## src/rtl/lsu_pkg.sv

```systemverilog
// lsu_pkg: shared encodings for the load/store alignment unit.
// Holds the access-size codes, the alignment FSM state type and the
// byte-strobe mask helper used by lsu_align and lsu_lane_merge.
package lsu_pkg;

  // Access size codes: log2 of the access width in bytes.
  localparam logic [1:0] SIZE_B = 2'd0;
  localparam logic [1:0] SIZE_H = 2'd1;
  localparam logic [1:0] SIZE_W = 2'd2;
  localparam logic [1:0] SIZE_D = 2'd3;

  // Widest bus supported (XLEN=64). Masks are built at this width and
  // callers keep only their low NB bits.
  localparam int MAX_NB = 8;

  typedef enum logic [1:0] {
    ST_IDLE  = 2'd0,
    ST_BEAT0 = 2'd1,
    ST_BEAT1 = 2'd2,
    ST_RESP  = 2'd3
  } lsu_state_e;

  // Lanes [off, off+cnt) set. Lanes past the real bus width are dropped
  // by the caller's truncation, which clips the run at the word boundary.
  function automatic logic [MAX_NB-1:0] strb_mask(input logic [3:0] off,
                                                  input logic [3:0] cnt);
    logic [MAX_NB-1:0] m;
    logic [4:0]        lo;
    logic [4:0]        hi;
    lo = {1'b0, off};
    hi = {1'b0, off} + {1'b0, cnt};
    for (int i = 0; i < MAX_NB; i++) begin
      m[i] = (5'(i) >= lo) && (5'(i) < hi);
    end
    return m;
  endfunction

endpackage

```

## src/rtl/lsu_lane_merge.sv

```systemverilog
// lsu_lane_merge: combinational load-data merge and extension.
// Takes the two captured bus beats (beat1 is tied to zero when the split
// feature is not built), moves the first requested byte down to lane 0,
// then zero- or sign-extends above the access width.
module lsu_lane_merge import lsu_pkg::*; #(
  parameter  int XLEN  = 32,
  localparam int NB    = XLEN / 8,
  localparam int OFF_W = $clog2(NB)
) (
  input  logic [XLEN-1:0]  beat0,
  input  logic [XLEN-1:0]  beat1,
  input  logic [OFF_W-1:0] off,
  input  logic [1:0]       size,
  input  logic             sgn,
  output logic [XLEN-1:0]  result
);

  logic [XLEN-1:0] aligned;
  logic [XLEN-1:0] keep;
  logic            fill;

  // Byte i comes from beat0 lane off+i, or beat1 lane off+i-NB once past the top.
  always_comb begin
    aligned = XLEN'({beat1, beat0} >> {off, 3'b000});
    keep    = '1;
    fill    = 1'b0;
    case (size)
      SIZE_B: begin
        keep = XLEN'(8'hFF);
        fill = sgn & aligned[7];
      end
      SIZE_H: begin
        keep = XLEN'(16'hFFFF);
        fill = sgn & aligned[15];
      end
      SIZE_W: begin
        keep = XLEN'(64'h0000_0000_FFFF_FFFF);
        fill = sgn & aligned[31];
      end
      default: begin
        keep = '1;
        fill = 1'b0;
      end
    endcase
    result = (aligned & keep) | ({XLEN{fill}} & ~keep);
  end

endmodule

```

## src/rtl/lsu_align.sv

```systemverilog
// lsu_align: load/store alignment unit between the memory stage and the bus.
// One request per handshake; produces byte strobes, lane-shifted store data
// and extended load data. Accesses that cross a bus-word boundary take two
// beats when LSU_MISALIGN_SPLIT_EN is defined; without it they are rejected
// with resp_err and the second-beat path is not built.
module lsu_align import lsu_pkg::*; #(
  parameter int XLEN   = 32,
  parameter int ADDR_W = 32
) (
  input  logic              clk,
  input  logic              rst,
  input  logic              req_valid,
  output logic              req_ready,
  input  logic              req_wr,
  input  logic [ADDR_W-1:0] req_addr,
  input  logic [1:0]        req_size,
  input  logic              req_signed,
  input  logic [XLEN-1:0]   req_wdata,
  output logic              bus_valid,
  input  logic              bus_ready,
  output logic              bus_wr,
  output logic [ADDR_W-1:0] bus_addr,
  output logic [XLEN/8-1:0] bus_wstrb,
  output logic [XLEN-1:0]   bus_wdata,
  input  logic [XLEN-1:0]   bus_rdata,
  output logic              resp_valid,
  output logic [XLEN-1:0]   resp_rdata,
  output logic              resp_err
);

  localparam int NB    = XLEN / 8;
  localparam int OFF_W = $clog2(NB);

  lsu_state_e        state_q, state_d;
  logic              wr_q, wr_d;
  logic [OFF_W-1:0]  off_q, off_d;
  logic [1:0]        size_q, size_d;
  logic              sgn_q, sgn_d;
  logic              err_q, err_d;
  logic [XLEN-1:0]   beat0_q, beat0_d;
  logic              bus_valid_q, bus_valid_d;
  logic              bus_wr_q, bus_wr_d;
  logic [ADDR_W-1:0] bus_addr_q, bus_addr_d;
  logic [NB-1:0]     bus_wstrb_q, bus_wstrb_d;
  logic [XLEN-1:0]   bus_wdata_q, bus_wdata_d;
  logic              bus_idle;
  logic [XLEN-1:0]   merge_b1;
  logic [XLEN-1:0]   merged;

  // Request decode, evaluated combinationally from the request port.
  logic [OFF_W-1:0]  req_off;
  logic [3:0]        req_bytes;
  logic [4:0]        req_end;
  logic              req_cross;
  logic              req_illegal;
  logic [ADDR_W-1:0] req_waddr;
  logic [NB-1:0]     req_strb;
  logic [XLEN-1:0]   req_wdata_sh;

  assign req_off      = req_addr[OFF_W-1:0];
  assign req_bytes    = 4'd1 << req_size;
  assign req_end      = 5'(req_off) + 5'(req_bytes);
  assign req_cross    = req_end > 5'(NB);
  assign req_waddr    = {req_addr[ADDR_W-1:OFF_W], {OFF_W{1'b0}}};
  assign req_strb     = NB'(strb_mask(4'(req_off), req_bytes));
  assign req_wdata_sh = req_wdata << {req_off, 3'b000};

`ifdef LSU_MISALIGN_SPLIT_EN
  logic              cross_q, cross_d;
  logic [XLEN-1:0]   wdata_q, wdata_d;
  logic [XLEN-1:0]   beat1_q, beat1_d;
  logic [3:0]        bytes_q;
  logic [4:0]        end_q;
  logic [3:0]        b1_cnt;
  logic [NB-1:0]     b1_strb;
  logic [OFF_W:0]    b1_rem;
  logic [XLEN-1:0]   b1_wdata;

  // Second beat covers the bytes that spilled past the first word.
  assign bytes_q  = 4'd1 << size_q;
  assign end_q    = 5'(off_q) + 5'(bytes_q);
  assign b1_cnt   = 4'(end_q - 5'(NB));
  assign b1_strb  = NB'(strb_mask(4'd0, b1_cnt));
  assign b1_rem   = (OFF_W+1)'(NB) - {1'b0, off_q};
  assign b1_wdata = wdata_q >> {b1_rem, 3'b000};

  assign req_illegal = ((XLEN == 32) && (req_size == SIZE_D));
  assign merge_b1    = beat1_q;
`else
  assign req_illegal = ((XLEN == 32) && (req_size == SIZE_D)) || req_cross;
  assign merge_b1    = '0;
`endif

  // Next-state, request capture and bus-beat register updates.
  always_comb begin
    state_d     = state_q;
    wr_d        = wr_q;
    off_d       = off_q;
    size_d      = size_q;
    sgn_d       = sgn_q;
    err_d       = err_q;
    beat0_d     = beat0_q;
    bus_valid_d = bus_valid_q;
    bus_wr_d    = bus_wr_q;
    bus_addr_d  = bus_addr_q;
    bus_wstrb_d = bus_wstrb_q;
    bus_wdata_d = bus_wdata_q;
    bus_idle    = 1'b0;
`ifdef LSU_MISALIGN_SPLIT_EN
    cross_d     = cross_q;
    wdata_d     = wdata_q;
    beat1_d     = beat1_q;
`endif
    case (state_q)
      ST_IDLE: begin
        if (req_valid) begin
          wr_d    = req_wr;
          off_d   = req_off;
          size_d  = req_size;
          sgn_d   = req_signed;
          err_d   = req_illegal;
          beat0_d = '0;
`ifdef LSU_MISALIGN_SPLIT_EN
          cross_d = req_cross;
          wdata_d = req_wdata;
          beat1_d = '0;
`endif
          if (req_illegal) begin
            state_d = ST_RESP;
          end else begin
            state_d     = ST_BEAT0;
            bus_valid_d = 1'b1;
            bus_wr_d    = req_wr;
            bus_addr_d  = req_waddr;
            bus_wstrb_d = req_strb;
            bus_wdata_d = req_wr ? req_wdata_sh : '0;
          end
        end
      end
      ST_BEAT0: begin
        if (bus_ready) begin
          beat0_d = bus_rdata;
`ifdef LSU_MISALIGN_SPLIT_EN
          if (cross_q) begin
            state_d     = ST_BEAT1;
            bus_addr_d  = bus_addr_q + ADDR_W'(NB);
            bus_wstrb_d = b1_strb;
            bus_wdata_d = wr_q ? b1_wdata : '0;
          end else begin
            state_d  = ST_RESP;
            bus_idle = 1'b1;
          end
`else
          state_d  = ST_RESP;
          bus_idle = 1'b1;
`endif
        end
      end
`ifdef LSU_MISALIGN_SPLIT_EN
      ST_BEAT1: begin
        if (bus_ready) begin
          beat1_d  = bus_rdata;
          state_d  = ST_RESP;
          bus_idle = 1'b1;
        end
      end
`endif
      ST_RESP: begin
        state_d = ST_IDLE;
      end
      default: begin
        state_d = ST_IDLE;
      end
    endcase
    if (bus_idle) begin
      bus_valid_d = 1'b0;
      bus_wr_d    = 1'b0;
      bus_addr_d  = '0;
      bus_wstrb_d = '0;
      bus_wdata_d = '0;
    end
  end

  // State and capture registers; reset drops any access in flight.
  always_ff @(posedge clk or posedge rst) begin
    if (rst) begin
      state_q     <= ST_IDLE;
      wr_q        <= 1'b0;
      off_q       <= '0;
      size_q      <= '0;
      sgn_q       <= 1'b0;
      err_q       <= 1'b0;
      beat0_q     <= '0;
      bus_valid_q <= 1'b0;
      bus_wr_q    <= 1'b0;
      bus_addr_q  <= '0;
      bus_wstrb_q <= '0;
      bus_wdata_q <= '0;
`ifdef LSU_MISALIGN_SPLIT_EN
      cross_q     <= 1'b0;
      wdata_q     <= '0;
      beat1_q     <= '0;
`endif
    end else begin
      state_q     <= state_d;
      wr_q        <= wr_d;
      off_q       <= off_d;
      size_q      <= size_d;
      sgn_q       <= sgn_d;
      err_q       <= err_d;
      beat0_q     <= beat0_d;
      bus_valid_q <= bus_valid_d;
      bus_wr_q    <= bus_wr_d;
      bus_addr_q  <= bus_addr_d;
      bus_wstrb_q <= bus_wstrb_d;
      bus_wdata_q <= bus_wdata_d;
`ifdef LSU_MISALIGN_SPLIT_EN
      cross_q     <= cross_d;
      wdata_q     <= wdata_d;
      beat1_q     <= beat1_d;
`endif
    end
  end

  lsu_lane_merge #(.XLEN(XLEN)) u_merge (
    .beat0  (beat0_q),
    .beat1  (merge_b1),
    .off    (off_q),
    .size   (size_q),
    .sgn    (sgn_q),
    .result (merged)
  );

  assign req_ready  = (state_q == ST_IDLE);
  assign bus_valid  = bus_valid_q;
  assign bus_wr     = bus_wr_q;
  assign bus_addr   = bus_addr_q;
  assign bus_wstrb  = bus_wstrb_q;
  assign bus_wdata  = bus_wdata_q;
  assign resp_valid = (state_q == ST_RESP);
  assign resp_err   = resp_valid & err_q;
  assign resp_rdata = (resp_valid && !wr_q && !err_q) ? merged : '0;

endmodule

```

## config.mk

```make
export PLATFORM = asap7
export DESIGN_NAME = lsu_align
export DESIGN_NICKNAME = d
export VERILOG_FILES = /design/src/rtl/lsu_pkg.sv /design/src/rtl/lsu_lane_merge.sv /design/src/rtl/lsu_align.sv
export SDC_FILE = /design/constraint.sdc
export NUM_CORES = 1
export LEC_CHECK = 0
export ABC_AREA = 1
export BUFFER_PORTS_ARGS = -buffer_cell BUFx3_ASAP7_75t_R
export CORE_ASPECT_RATIO = 1.75
export CORE_MARGIN = 1
export CORE_UTILIZATION = 40
export CORNER = BC
export DETAILED_ROUTE_END_ITERATION = 8
export PLACE_DENSITY = 0.75
export SYNTH_ARGS = -nofsm -noshare
export SYNTH_HDL_FRONTEND = slang
export SYNTH_SLANG_ARGS = --single-unit
```

## constraint.sdc

```tcl
# times in ps, capacitances in fF
create_clock -name clk -period 270 [get_ports clk]
set_input_delay 54 -clock clk [delete_from_list [all_inputs] [get_ports clk]]
set_output_delay 54 -clock clk [all_outputs]
set_load 5 [all_outputs]
```

## asap7_excerpts/config.mk

```make
# From asap7/config.mk (excerpt)
# A value set with ?= is a default, which the design's own settings replace.
export DONT_USE_CELLS          = *x1p*_ASAP7* *xp*_ASAP7*
export DONT_USE_CELLS          += SDF* ICG*
export IO_PLACER_H             ?= M4
export IO_PLACER_V             ?= M5
export PLACE_DENSITY ?= 0.60
export MIN_ROUTING_LAYER       ?= M2
export MIN_CLK_ROUTING_LAYER   ?= M4
export MAX_ROUTING_LAYER       ?= M7
```

## asap7_excerpts/tech.lef

```lef
# From asap7/lef/asap7_tech_1x_201209.lef (excerpt)
LAYER M2
  TYPE ROUTING ;
  DIRECTION HORIZONTAL ;
  WIDTH 0.018 ;
  PITCH 0.045 0.036 ;
END M2
LAYER M3
  TYPE ROUTING ;
  DIRECTION VERTICAL ;
  PITCH 0.036 ;
  WIDTH 0.018 ;
END M3
LAYER M4
  TYPE ROUTING ;
  DIRECTION HORIZONTAL ;
  PITCH 0.048 ;
  WIDTH 0.024 ;
END M4
LAYER M5
  TYPE ROUTING ;
  DIRECTION VERTICAL ;
  PITCH 0.048 ;
  WIDTH 0.024 ;
END M5
LAYER M6
  TYPE ROUTING ;
  DIRECTION HORIZONTAL ;
  PITCH 0.064 ;
  WIDTH 0.032 ;
END M6
LAYER M7
  TYPE ROUTING ;
  DIRECTION VERTICAL ;
  PITCH 0.064 ;
  WIDTH 0.032 ;
  TYPE ROUTING ;
  DIRECTION VERTICAL ;
END M7
# From asap7/lef/asap7sc7p5t_28_R_1x_220121a.lef (excerpt)
SITE asap7sc7p5t
  CLASS CORE ;
  SIZE 0.054 BY 0.270 ;
END asap7sc7p5t
```

## asap7_excerpts/setRC.tcl

```tcl
# From asap7/setRC.tcl (excerpt)
# Resistance in kohm and capacitance in fF, per um of wire. Final timing uses extracted values instead.
set_layer_rc -layer M2 -resistance 4.62311E-02 -capacitance 1.84542E-01
set_layer_rc -layer M3 -resistance 3.63251E-02 -capacitance 1.53955E-01
set_layer_rc -layer M4 -resistance 2.03083E-02 -capacitance 1.89434E-01
set_layer_rc -layer M5 -resistance 1.93005E-02 -capacitance 1.71593E-01
set_layer_rc -layer M6 -resistance 1.18619E-02 -capacitance 1.76146E-01
set_layer_rc -layer M7 -resistance 1.25311E-02 -capacitance 1.47030E-01
set_wire_rc -signal -resistance 3.23151E-02 -capacitance 1.73323E-01
set_wire_rc -clock -resistance 5.13971E-02 -capacitance 1.44549E-01
```

## asap7_excerpts/cells.lib

```liberty
/* Parts of the Liberty data used for synthesis and timing (excerpt, values as in the source). It
   holds, for a selection of cell families, the type with the most total area after synthesis (run
   1). Some cells of the worst setup path after synthesis (run 1) are included. Delay tables are
   given for some arcs of that path, cut to the rows and columns near its slews and loads. Further
   tables are examples, with their first few index points only. Units and nominal conditions, the
   same in each file, are given once. Everything else is left out. */
/* asap7/lib/NLDM/asap7sc7p5t_AO_RVT_FF_nldm_211120.lib.gz */
library (asap7sc7p5t_AO_RVT_FF_nldm_211120) {
  delay_model : table_lookup;
  capacitive_load_unit (1,ff);
  leakage_power_unit : "1pW";
  time_unit : "1ps";
  voltage_unit : "1V";
  input_threshold_pct_fall : 50;
  input_threshold_pct_rise : 50;
  nom_temperature : 0;
  nom_voltage : 0.77;
  output_threshold_pct_fall : 50;
  output_threshold_pct_rise : 50;
  slew_lower_threshold_pct_fall : 10;
  slew_lower_threshold_pct_rise : 10;
  slew_upper_threshold_pct_fall : 90;
  slew_upper_threshold_pct_rise : 90;
  operating_conditions (PVT_0P77V_0C) {
    process : 1;
    temperature : 0;
    voltage : 0.77;
  }
  lu_table_template (delay_template_7x7_x1) {
    variable_1 : input_net_transition;
    variable_2 : total_output_net_capacitance;
  }
  cell (AO21x1_ASAP7_75t_R) {
    area : 0.08748;
    leakage_power () {
      value : 82.0151;
    }
    pin (Y) {
      direction : output;
      function : "(A1 * A2) + (B)";
    }
    pin (A1) {
      direction : input;
      capacitance : 0.620008;
      rise_capacitance : 0.620008;
      fall_capacitance : 0.611597;
    }
    pin (A2) {
      direction : input;
      capacitance : 0.634173;
      rise_capacitance : 0.634173;
      fall_capacitance : 0.634001;
    }
    pin (B) {
      direction : input;
      capacitance : 0.634463;
      rise_capacitance : 0.626818;
      fall_capacitance : 0.634463;
    }
  }
  cell (AOI21x1_ASAP7_75t_R) {
    area : 0.11664;
    pin (Y) {
      direction : output;
      function : "(!A1 * !B) + (!A2 * !B)";
      timing () {
        related_pin : "A2";
        timing_sense : negative_unate;
        timing_type : combinational;
        cell_fall (delay_template_7x7_x1) {
          index_1 ("20, 40");
          index_2 ("2.88, 5.76");
          values ( \
            "13.3079, 19.2672", \
            "16.0728, 22.8223" \
          );
        }
      }
    }
    pin (A1) {
      direction : input;
      capacitance : 1.23979;
      rise_capacitance : 1.22328;
      fall_capacitance : 1.23979;
    }
    pin (A2) {
      direction : input;
      capacitance : 1.08977;
      rise_capacitance : 1.08884;
      fall_capacitance : 1.08977;
    }
    pin (B) {
      direction : input;
      capacitance : 1.24162;
      rise_capacitance : 1.24162;
      fall_capacitance : 1.23913;
    }
  }
}
/* asap7/lib/NLDM/asap7sc7p5t_INVBUF_RVT_FF_nldm_220122.lib.gz */
library (asap7sc7p5t_INVBUF_RVT_FF_nldm_211120) {
  lu_table_template (delay_template_7x7_x1) {
    variable_1 : input_net_transition;
    variable_2 : total_output_net_capacitance;
  }
  cell (BUFx3_ASAP7_75t_R) {
    area : 0.08748;
    pin (Y) {
      direction : output;
      function : "A";
      timing () {
        related_pin : "A";
        timing_sense : positive_unate;
        timing_type : combinational;
        cell_rise (delay_template_7x7_x1) {
          index_1 ("40, 80");
          index_2 ("2.88, 5.76, 11.52");
          values ( \
            "21.1285, 24.0605, 29.4169", \
            "25.8579, 28.8689, 34.2457" \
          );
        }
      }
    }
    pin (A) {
      direction : input;
      capacitance : 0.693513;
      rise_capacitance : 0.693366;
      fall_capacitance : 0.693513;
    }
  }
  cell (INVx1_ASAP7_75t_R) {
    area : 0.04374;
    leakage_power () {
      value : 32.6162;
    }
    pin (Y) {
      direction : output;
      function : "!A";
    }
    pin (A) {
      direction : input;
      capacitance : 0.683716;
      rise_capacitance : 0.683678;
      fall_capacitance : 0.683716;
    }
  }
}
/* asap7/lib/NLDM/asap7sc7p5t_OA_RVT_FF_nldm_211120.lib.gz */
library (asap7sc7p5t_OA_RVT_FF_nldm_211120) {
  cell (OAI22x1_ASAP7_75t_R) {
    area : 0.1458;
    leakage_power () {
      value : 120.078;
    }
    pin (Y) {
      direction : output;
      function : "(!A1 * !A2) + (!B1 * !B2)";
    }
    pin (A1) {
      direction : input;
      capacitance : 1.19764;
      rise_capacitance : 1.18129;
      fall_capacitance : 1.19764;
    }
    pin (A2) {
      direction : input;
      capacitance : 1.33519;
      rise_capacitance : 1.33519;
      fall_capacitance : 1.33423;
    }
    pin (B1) {
      direction : input;
      capacitance : 1.10439;
      rise_capacitance : 1.10301;
      fall_capacitance : 1.10439;
    }
    pin (B2) {
      direction : input;
      capacitance : 1.24926;
      rise_capacitance : 1.24926;
      fall_capacitance : 1.23281;
    }
  }
}
/* asap7/lib/NLDM/asap7sc7p5t_SIMPLE_RVT_FF_nldm_211120.lib.gz */
library (asap7sc7p5t_SIMPLE_RVT_FF_nldm_250407) {
  lu_table_template (delay_template_7x7) {
    variable_1 : input_net_transition;
    variable_2 : total_output_net_capacitance;
  }
  cell (NAND2x1_ASAP7_75t_R) {
    area : 0.08748;
    pin (Y) {
      direction : output;
      function : "(!A) + (!B)";
      timing () {
        related_pin : "B";
        timing_sense : negative_unate;
        timing_type : combinational;
        cell_rise (delay_template_7x7) {
          index_1 ("10, 20");
          index_2 ("0.72, 1.44, 2.88, 5.76, 11.52, 23.04");
          values ( \
            "7.80387, 9.91639, 13.8902, 21.6295, 36.8554, 67.1283", \
            "10.0462, 12.84, 17.2648, 25.0184, 40.2995, 70.6058" \
          );
        }
      }
    }
    pin (A) {
      direction : input;
      capacitance : 1.07898;
      rise_capacitance : 1.07898;
      fall_capacitance : 1.04531;
    }
    pin (B) {
      direction : input;
      capacitance : 1.08055;
      rise_capacitance : 1.07894;
      fall_capacitance : 1.08055;
    }
  }
}
/* asap7/lib/NLDM/asap7sc7p5t_SEQ_RVT_FF_nldm_220123.lib */
library (asap7sc7p5t_SEQ_RVT_FF_nldm_220123) {
  lu_table_template (delay_template_7x7) {
    variable_1 : input_net_transition;
    variable_2 : total_output_net_capacitance;
  }
  power_lut_template (passive_power_template_7x1) {
    variable_1 : input_transition_time;
  }
  cell (DFFASRHQNx1_ASAP7_75t_R) {
    area : 0.37908;
    leakage_power () {
      value : 190.671;
    }
    pin (QN) {
      direction : output;
      function : "IQN";
      timing () {
        related_pin : "CLK";
        timing_sense : non_unate;
        timing_type : rising_edge;
        cell_fall (delay_template_7x7) {
          index_1 ("5, 10, 20");
          index_2 ("2.88, 5.76, 11.52");
          values ( \
            "46.7566, 56.3899, 71.9257", \
            "48.2945, 57.9249, 73.4601", \
            "51.0991, 60.73, 76.2625" \
          );
        }
      }
    }
    pin (CLK) {
      direction : input;
      capacitance : 0.503152;
      rise_capacitance : 0.503152;
      fall_capacitance : 0.502958;
      internal_power () {
        when : "(!D * !RESETN * !SETN * !QN)";
        rise_power (passive_power_template_7x1) {
          index_1 ("5, 10, 20");
          values ( \
            "0.3345, 0.32966, 0.324972" \
          );
        }
      }
    }
    pin (D) {
      direction : input;
      capacitance : 0.623429;
      rise_capacitance : 0.623429;
      fall_capacitance : 0.620511;
    }
    pin (RESETN) {
      direction : input;
      capacitance : 0.802909;
      rise_capacitance : 0.802909;
      fall_capacitance : 0.800303;
    }
    pin (SETN) {
      direction : input;
      capacitance : 1.16446;
      rise_capacitance : 1.16211;
      fall_capacitance : 1.16446;
    }
    ff (IQN,IQNN) {
      clear : "!SETN";
      clocked_on : "CLK";
      next_state : "!D";
      preset : "!RESETN";
    }
  }
}
```

Cells and area after synthesis (run 1), for the excerpt's cell types
{"lib_cell": "DFFASRHQNx1", "count": 109, "total_area_um2": 41.320}
{"lib_cell": "AO21x1", "count": 104, "total_area_um2": 9.098}
{"lib_cell": "OAI22x1", "count": 50, "total_area_um2": 7.290}
{"lib_cell": "INVx1", "count": 163, "total_area_um2": 7.130}
{"lib_cell": "NAND2x1", "count": 62, "total_area_um2": 5.424}
{"lib_cell": "AOI21x1", "count": 41, "total_area_um2": 4.782}
{"lib_cell": "BUFx3", "count": 4, "total_area_um2": 0.350}
{"lib_cell": "other types (19)", "count": 206, "total_area_um2": 19.085}
{"lib_cell": "total", "count": 739, "total_area_um2": 94.478}

Slew, load and delay along the worst setup path after synthesis (run 1)
OpenSTA, ideal clock, no wires.
{"block": "synth_path_start", "path_kind": "flip-flop to output port", "launch_clock_arrival_ps": 0.0}
{"lib_cell": "DFFASRHQNx1", "arc": "CLK to QN", "edges": "rise to fall", "in_slew_ps": 0.0, "fanout": 4, "output_load_fF": 4.03, "cell_delay_ps": 49.1, "out_arrival_ps": 49.1}
{"lib_cell": "INVx2", "arc": "A to Y", "edges": "fall to rise", "in_slew_ps": 32.3, "fanout": 9, "output_load_fF": 8.83, "cell_delay_ps": 23.7, "out_arrival_ps": 72.8}
{"lib_cell": "NOR2x1", "arc": "B to Y", "edges": "rise to fall", "in_slew_ps": 32.3, "fanout": 2, "output_load_fF": 2.16, "cell_delay_ps": 15.8, "out_arrival_ps": 88.6}
{"lib_cell": "NAND2x1", "arc": "B to Y", "edges": "fall to rise", "in_slew_ps": 19.1, "fanout": 1, "output_load_fF": 1.38, "cell_delay_ps": 12.3, "out_arrival_ps": 100.9}
{"lib_cell": "OAI21x1", "arc": "B to Y", "edges": "rise to fall", "in_slew_ps": 15.7, "fanout": 2, "output_load_fF": 2.46, "cell_delay_ps": 13.0, "out_arrival_ps": 113.9}
{"lib_cell": "NAND2x1", "arc": "B to Y", "edges": "fall to rise", "in_slew_ps": 17.1, "fanout": 1, "output_load_fF": 1.22, "cell_delay_ps": 11.2, "out_arrival_ps": 125.2}
{"lib_cell": "AOI21x1", "arc": "A1 to Y", "edges": "rise to fall", "in_slew_ps": 16.3, "fanout": 2, "output_load_fF": 2.16, "cell_delay_ps": 12.4, "out_arrival_ps": 137.6}
{"lib_cell": "NAND2x1", "arc": "B to Y", "edges": "fall to rise", "in_slew_ps": 16.2, "fanout": 7, "output_load_fF": 7.23, "cell_delay_ps": 27.6, "out_arrival_ps": 165.2}
{"lib_cell": "BUFx3", "arc": "A to Y", "edges": "rise to rise", "in_slew_ps": 52.2, "fanout": 10, "output_load_fF": 10.89, "cell_delay_ps": 30.3, "out_arrival_ps": 195.5}
{"lib_cell": "AOI21x1", "arc": "A2 to Y", "edges": "rise to fall", "in_slew_ps": 25.5, "fanout": 1, "output_load_fF": 5.00, "cell_delay_ps": 18.6, "out_arrival_ps": 214.1}
{"block": "synth_capture", "t_arrival_ps": 214.1, "required_time_ps": 216.0, "path_slack_ps": 1.9}

==> flow_metrics.env, run 1 <==
export IMPL_status="finished with violations"
export IMPL_failed_checks="negative setup slack"
export IMPL_relSlewSlack_pct=63.4
export IMPL_place_congestion=0.534
export IMPL_finalWorstSetupSlack_ps=-37.8
export IMPL_area_growth_syn_to_layout_pct=31.0
export IMPL_layout_commonest_cell="BUFx3"
export IMPL_slew_viol_final=0
export IMPL_cap_violations=0
export IMPL_grt_overflow=0
export IMPL_ctsHoldBuffers=0
export IMPL_grtUsageTotal_pct=9.65
export IMPL_wirelength_mm=2.39
export IMPL_synth_area_leaders="DFFASRHQNx1, AO21x1, OAI22x1"
export IMPL_die_h_um=22.3
export IMPL_synthCells=739
export IMPL_syn_area_um2=94.5
export IMPL_clock_latency_ps=51
export IMPL_power_frac_seq_pct=31.1
export IMPL_r2r_end="beat0_q[7]"
export IMPL_ys_types=26
export IMPL_rsz0062_at_grt="true"
export IMPL_regArea_um2=41.3
export IMPL_fin_area_um2=124
export IMPL_final_hold_viol_count=0
export IMPL_cp_required_ps=216
export IMPL_power_internal_mw=1.79
export IMPL_grt_pass1_vias=7019
export IMPL_critPathCaptureType="output pin"
export IMPL_power_share_clock_pct=10.1
export IMPL_synth_seq_cells=109
export IMPL_synth_top_area_share_pct=43.7
export IMPL_start_kind="flop"
export IMPL_fin_crit_sh_pct=114
export IMPL_num_vias=7448
export IMPL_max_freq_mhz=3250
export IMPL_final_cell_mix="BUFx3, INVx1, DFFASRHQNx1, TIEHIx1, AO21x1"
export IMPL_wl_per_cell_um=1.98
export IMPL_p_sw_mw=1.59
export IMPL_diodes=0
export IMPL_hold_end="bus_addr[5]"
export IMPL_yosysWarnings=1
export IMPL_vdd_drop_max_v=0.00738
export IMPL_cp_max_fo=8
export IMPL_grt_pass1_wl_mm=3.67
export IMPL_grt_max_degree=36
export IMPL_numCtsBuffers=9
export IMPL_worstHoldStart="req_addr[5]"
export IMPL_dpl_hpwl_mm=1.89
export IMPL_clkSinkCount=109
export IMPL_drt_iter0_drc=144
export IMPL_viasPerCell=6.16
export IMPL_io_buffer_count=206
export IMPL_fin_hold_ws_ps=9.34
export IMPL_clkSlewWorstSetupHoldPaths_ps=24
export IMPL_yosys_most_used_dff="DFFASRHQNx1"
export IMPL_h_tree_depth=3
export IMPL_fin_crit_ps=308
export IMPL_synthArstFlopShare_pct=100
export IMPL_holdPathStages=3
export IMPL_cts_tree="done"
export IMPL_comb_power_share_pct=58.8
export IMPL_place_area_um2=120
export IMPL_start_util_pct=40.4
export IMPL_rrSetupSlack_ps=48
export IMPL_setup_viol=32
export IMPL_r2r_start="state_q[0]"
export IMPL_yosys_area_top_type="DFFASRHQNx1"
export IMPL_worstSetupPathType="flop to output pin"
export IMPL_final_setup_tns_ps=-940
export IMPL_n_fill_cell=1285
export IMPL_core_area_um2=234
export IMPL_ios=209
export IMPL_hold_class="input port to flop"
export IMPL_clk_path_buf_depth=2
export IMPL_worst_slew_pin_slew_ps=117
export IMPL_leakage_nw=60.9
export IMPL_synth_avg_cell_area_um2=0.128
export IMPL_power_switching_share_pct=47.1
export IMPL_finClkSkew_ps=3.62
export IMPL_drtPass1Iterations=4
export IMPL_r2r_cells=7
export IMPL_std_cell_rows=75
export IMPL_drive_above_1_share_pct=30.7
export IMPL_multiInputGateArea_um2=41.8
export IMPL_dieArea_um2=304
export IMPL_fin_nets=1158
export IMPL_die_x_um=13.6
export IMPL_ant_nets=0
export IMPL_drc_errors=0
export IMPL_ys_seq_area_share_pct=43.7
export IMPL_post_place_ws_ps=18.8
export IMPL_cts_root_buf="BUFx4"
export IMPL_p_per_area_nw_per_um2=27300
export IMPL_cp_data_arrival_time_ps=254
==> stage by stage <==
stage                     total power [mW]  utilization [%]  cells
after global placement                2.96             51.4   1180
after global routing                  3.50             52.9   1209
after CTS                             3.34             52.5   1202
final                                 3.38             52.9   1209
after detailed placement              2.97             51.4   1180
after floorplan                       2.52                -    848
==> routing by layer <==
layer / vias to the layer above / track usage, % / routed length (um)
M1: 2878 / - / -
M2: 4009 / 18.6 / 748
M3: 425 / 20.7 / 1270
M4: 136 / 3.36 / 214
M5: 0 / 4.57 / 160
M6: 0 / 0 / 0
M7: - / 0 / 0
==> power groups by stage <==
stage               registers (mW)  logic, mW  clock network [mW]
floorplan                     1.05       1.47                   0
global placement              1.07       1.89                   0
detailed placement            1.07       1.90                   0
CTS                           1.05       1.94               0.348
global route                  1.07       2.07               0.364
finish                        1.05       1.99               0.342
==> layout make-up <==
type / count / area share, %
Clock buffer: 11 / 1.07
Clock inverter: 5 / 0.318
Tie cell: 111 / 3.92
Multi-Input combinational cell: 409 / 33.8
Tap cell: 150 / 3.53
Timing Repair Buffer: 247 / 18.0
Inverter: 167 / 5.97
Sequential cell: 109 / 33.4
==> Yosys cell counts, types with 10 or more instances <==
cell type	count
INVx1	163
NAND2x1	62
AND2x2	15
BUFx2	42
NOR2x1	28
OA211x2	10
AOI21x1	41
OAI22x1	50
AND3x1	49
OAI21x1	22
AO21x1	104
OA21x2	11
DFFASRHQNx1	109
==> sequential cells by signal, indices dropped and copies added (netlist names) <==
signal / count
bus_valid: 1
state_q: 2
beat0_q: 32
sgn_q: 1
off_q: 2
err_q: 1
size_q: 2
wr_q: 1
bus_wr: 1
bus_wdata: 32
bus_addr: 30
bus_wstrb: 4
==> worst max path at each step <==
stage | startpoint | end | slack, ps
2_1_floorplan | off_q[0] | resp_rdata[21] | 2
3_3_place_gp | off_q[0] | resp_rdata[13] | 23
3_5_place_dp | off_q[0] | resp_rdata[29] | 19
4_1_cts | off_q[0] | resp_rdata[12] | -35
5_1_grt | off_q[0] | resp_rdata[29] | -51
6_report | off_q[0] | resp_rdata[29] | -38
==> worst max-delay path, stage by stage (launching register included) <==
cell,delay (ps)
DFFASRHQNx1,52
INVx2,14
BUFx6f,14
OAI21x1,7
NOR2x1,10
NOR2x1,11
AOI21x1,12
AOI21x1,12
NAND2x1,18
BUFx6f,19
AOI21x1,8
BUFx3,20
==> cells by family after synthesis <==
logic type | after synthesis | share of synthesized area, %
simple gates | 168 | 15.9
buf+inv | 219 | 12.3
flops | 109 | 43.7
other cells | 2 | 0.0926
compound gates | 241 | 28.0
==> timing repair <==
action	4_1_cts	5_1_grt
pin swaps	3	9
setup buffers	5	6
endpoints found under the setup margin	31	32
gates cloned	1	2
gates resized for setup	6	12
Note: power is estimated with default switching activity, not from simulation.
==> run 2: changes to the inputs <==
--- a/config.mk
+++ b/config.mk
@@ -12,7 +12,9 @@
 export CORE_UTILIZATION = 40
 export CORNER = BC
 export DETAILED_ROUTE_END_ITERATION = 8
-export PLACE_DENSITY = 0.75
+export PLACE_DENSITY = 0.73
 export SYNTH_ARGS = -nofsm -noshare
 export SYNTH_HDL_FRONTEND = slang
+export SYNTH_HIERARCHICAL = 1
+export SYNTH_MINIMUM_KEEP_SIZE = 0
 export SYNTH_SLANG_ARGS = --single-unit
==> flow_metrics.env, run 2 <==
export IMPL_max_freq_mhz=3230
export IMPL_regArea_um2=41.3
export IMPL_m2_usage_pct=17.7
export IMPL_place_area_um2=143
export IMPL_ys_types=30
export IMPL_drive_above_1_share_pct=32.9
export IMPL_grt_pass1_vias=8077
export IMPL_synthArstFlopShare_pct=100
export IMPL_yosysWarnings=33
export IMPL_endpoint="resp_rdata[25]"
export IMPL_cp_data_arrival_time_ps=256
export IMPL_clkSinkCount=109
export IMPL_synth_avg_cell_area_um2=0.123
export IMPL_setup_worst_path_start="off_q[0]"
export IMPL_vdd_drop_max_v=0.00784
export IMPL_total_power_mw=4.21
export IMPL_ctsHoldBuffers=0
export IMPL_worst_slew_pin_slew_ps=144
export IMPL_area_growth_syn_to_layout_pct=27.3
export IMPL_grt_overflow=0
export IMPL_fin_nets=1391
export IMPL_layout_commonest_cell="BUFx3"
export IMPL_post_place_ws_ps=2.63
export IMPL_cts_root_buf="BUFx8"
export IMPL_synth_seq_cells=109
export IMPL_worstHoldStart="req_addr[18]"
export IMPL_failed_checks="negative setup slack"
export IMPL_status="finished with violations"
export IMPL_fin_hold_ws_ps=17.1
export IMPL_die_x_um=14.9
export IMPL_viasPerCell=6.06
export IMPL_drtPass1Iterations=4
export IMPL_cp_required_ps=216
export IMPL_ios=209
export IMPL_diodes=0
export IMPL_synth_top_area_share_pct=35.3
export IMPL_final_cell_mix="BUFx3, INVx1, DFFASRHQNx1, TIEHIx1, OAI21x1"
export IMPL_finalWorstSetupSlack_ps=-39.7
export IMPL_fin_crit_ps=310
export IMPL_drc_errors=0
export IMPL_std_cell_rows=83
export IMPL_die_h_um=24.6
export IMPL_clk_path_buf_depth=2
export IMPL_cts_tree="done"
export IMPL_fin_crit_sh_pct=115
export IMPL_core_area_um2=288
export IMPL_start_kind="flop"
export IMPL_ys_seq_area_share_pct=35.3
export IMPL_n_fill_cell=1555
export IMPL_clock_latency_ps=43
export IMPL_drt_iter0_drc=166
export IMPL_grtUsageTotal_pct=8.93
export IMPL_start_util_pct=40.6
export IMPL_dpl_hpwl_mm=2.19
export IMPL_synthTopCellsByCount="INVx1, DFFASRHQNx1, OAI21x1"
export IMPL_instances_no_fill=1457
export IMPL_syn_area_um2=117
export IMPL_finClkSkew_ps=1.66
export IMPL_setup_viol=31
export IMPL_relSlewSlack_pct=54.9
export IMPL_top_usage_layer="M3"
export IMPL_rrSetupSlack_ps=41
export IMPL_numCtsBuffers=9
export IMPL_place_congestion=0.592
export IMPL_yosys_most_used_dff="DFFASRHQNx1"
export IMPL_multiInputGateArea_um2=60.4
export IMPL_slew_viol_final=0
export IMPL_yosysMostFrequentCell="INVx1"
export IMPL_p_per_area_nw_per_um2=28300
export IMPL_grt_max_degree=68
export IMPL_r2r_end="bus_addr[13]"
export IMPL_use_m3_pct=18.8
export IMPL_grt_pass1_wl_mm=4.20
export IMPL_m4_usage_pct=3.06
export IMPL_io_buffer_count=206
export IMPL_placed_cells=1431
export IMPL_r2r_start="state_q[0]"
export IMPL_fin_area_um2=149
export IMPL_clkSlewWorstSetupHoldPaths_ps=17
export IMPL_wirelength_mm=2.68
export IMPL_leakage_nw=80.3
export IMPL_yosys_area_top_type="DFFASRHQNx1"
export IMPL_rsz0062_at_grt="true"
export IMPL_worstSetupPathType="flop to output pin"
export IMPL_ant_nets=0
export IMPL_synth_area_leaders="DFFASRHQNx1, OAI21x1, AND2x2"
export IMPL_dieArea_um2=367
export IMPL_synthCells=949
export IMPL_wl_per_cell_um=1.84
export IMPL_cp_max_fo=8
export IMPL_critPathCaptureType="output pin"
export IMPL_hold_class="input port to flop"
export IMPL_final_hold_viol_count=0
export IMPL_cap_violations=0
export IMPL_h_tree_depth=3
export IMPL_num_vias=8827
export IMPL_r2r_cells=8
-- run 2: cell types whose count changed in the layout (fill, tap and decap cells not counted), sizes merged, moves of 30 or more --
cell   previous run  this run
NAND2            64       100
TIELO             2        42
AND3             49         3
OAI21            22       102
AND2             15       101
AND4              1        31
-- run 2: worst max-delay path, stage by stage, from the launching register on --
cell and delay [ps]:
DFFASRHQNx1 43, INVx1 13, BUFx3 19, INVx8 9, NAND2x2 10, AOI21x1 11, OAI21x1 12, NAND2x1 8
OAI21x1 20, BUFx3 23, OAI21x1 8, AND2x2 18, BUFx6f 14
-- run 2: kinds of logic (layout without fill, tap and decap cells) --
logic type	Yosys count	after routing	share of synthesized area, %
and+or+nand+nor	305	305	24.5
AOI/OAI and AO/OA	287	287	27.0
buffers and inverters	245	438	12.9
DFF	109	109	35.3
other	2	151	0.0748
xor gates and xnor gates	1	1	0.137
-- run 2: through the flow --
step	TNS (ps)	utilization (%)
6_report	-1020	51.7
5_1_grt	-1318	51.7
4_1_cts	-1047	51.3
3_5_place_dp	0	49.6
3_3_place_gp	0	49.6
2_1_floorplan	0	-
-- run 2: metal layers --
layer	routed length [um]	vias to the layer above
M1	-	3532
M2	908	4737
M3	1380	430
M4	231	110
M5	159	10
M6	0	8
M7	0	-
-- run 2: how the worst min path moves through the flow --
stage / slack [ps] / end / cells past startpoint
global placement: 37 / bus_addr[10] / 1
CTS: 16 / bus_addr[18] / 3
finish: 17 / bus_addr[18] / 3
detailed placement: 37 / bus_addr[18] / 1
global route: 16 / bus_addr[26] / 3
floorplan: 36 / bus_addr[10] / 1
-- run 2: timing repair --
item	CTS	global route
gates resized for setup	53	22
setup buffers	5	4
cloned	2	0
pin swaps	0	4
setup endpoints to repair	31	32
-- run 2: cell type report --
type / instances / share of cell area [%]
multi-input combinational: 593 / 40.6
sequential: 109 / 27.8
timing repair buffer: 253 / 17.0
inverter: 170 / 5.15
tie: 151 / 4.44
tap: 166 / 3.25
clock buffer: 9 / 1.06
clock inverter: 6 / 0.696
-- run 2: where the power goes --
part	total, mW	switching, mW	leakage [nW]	internal, mW
registers	1.05	0.141	11.7	0.910
clock network	0.400	0.229	1.91	0.171
logic	2.76	1.64	66.6	1.12
total	4.21	2.01	80.3	2.20
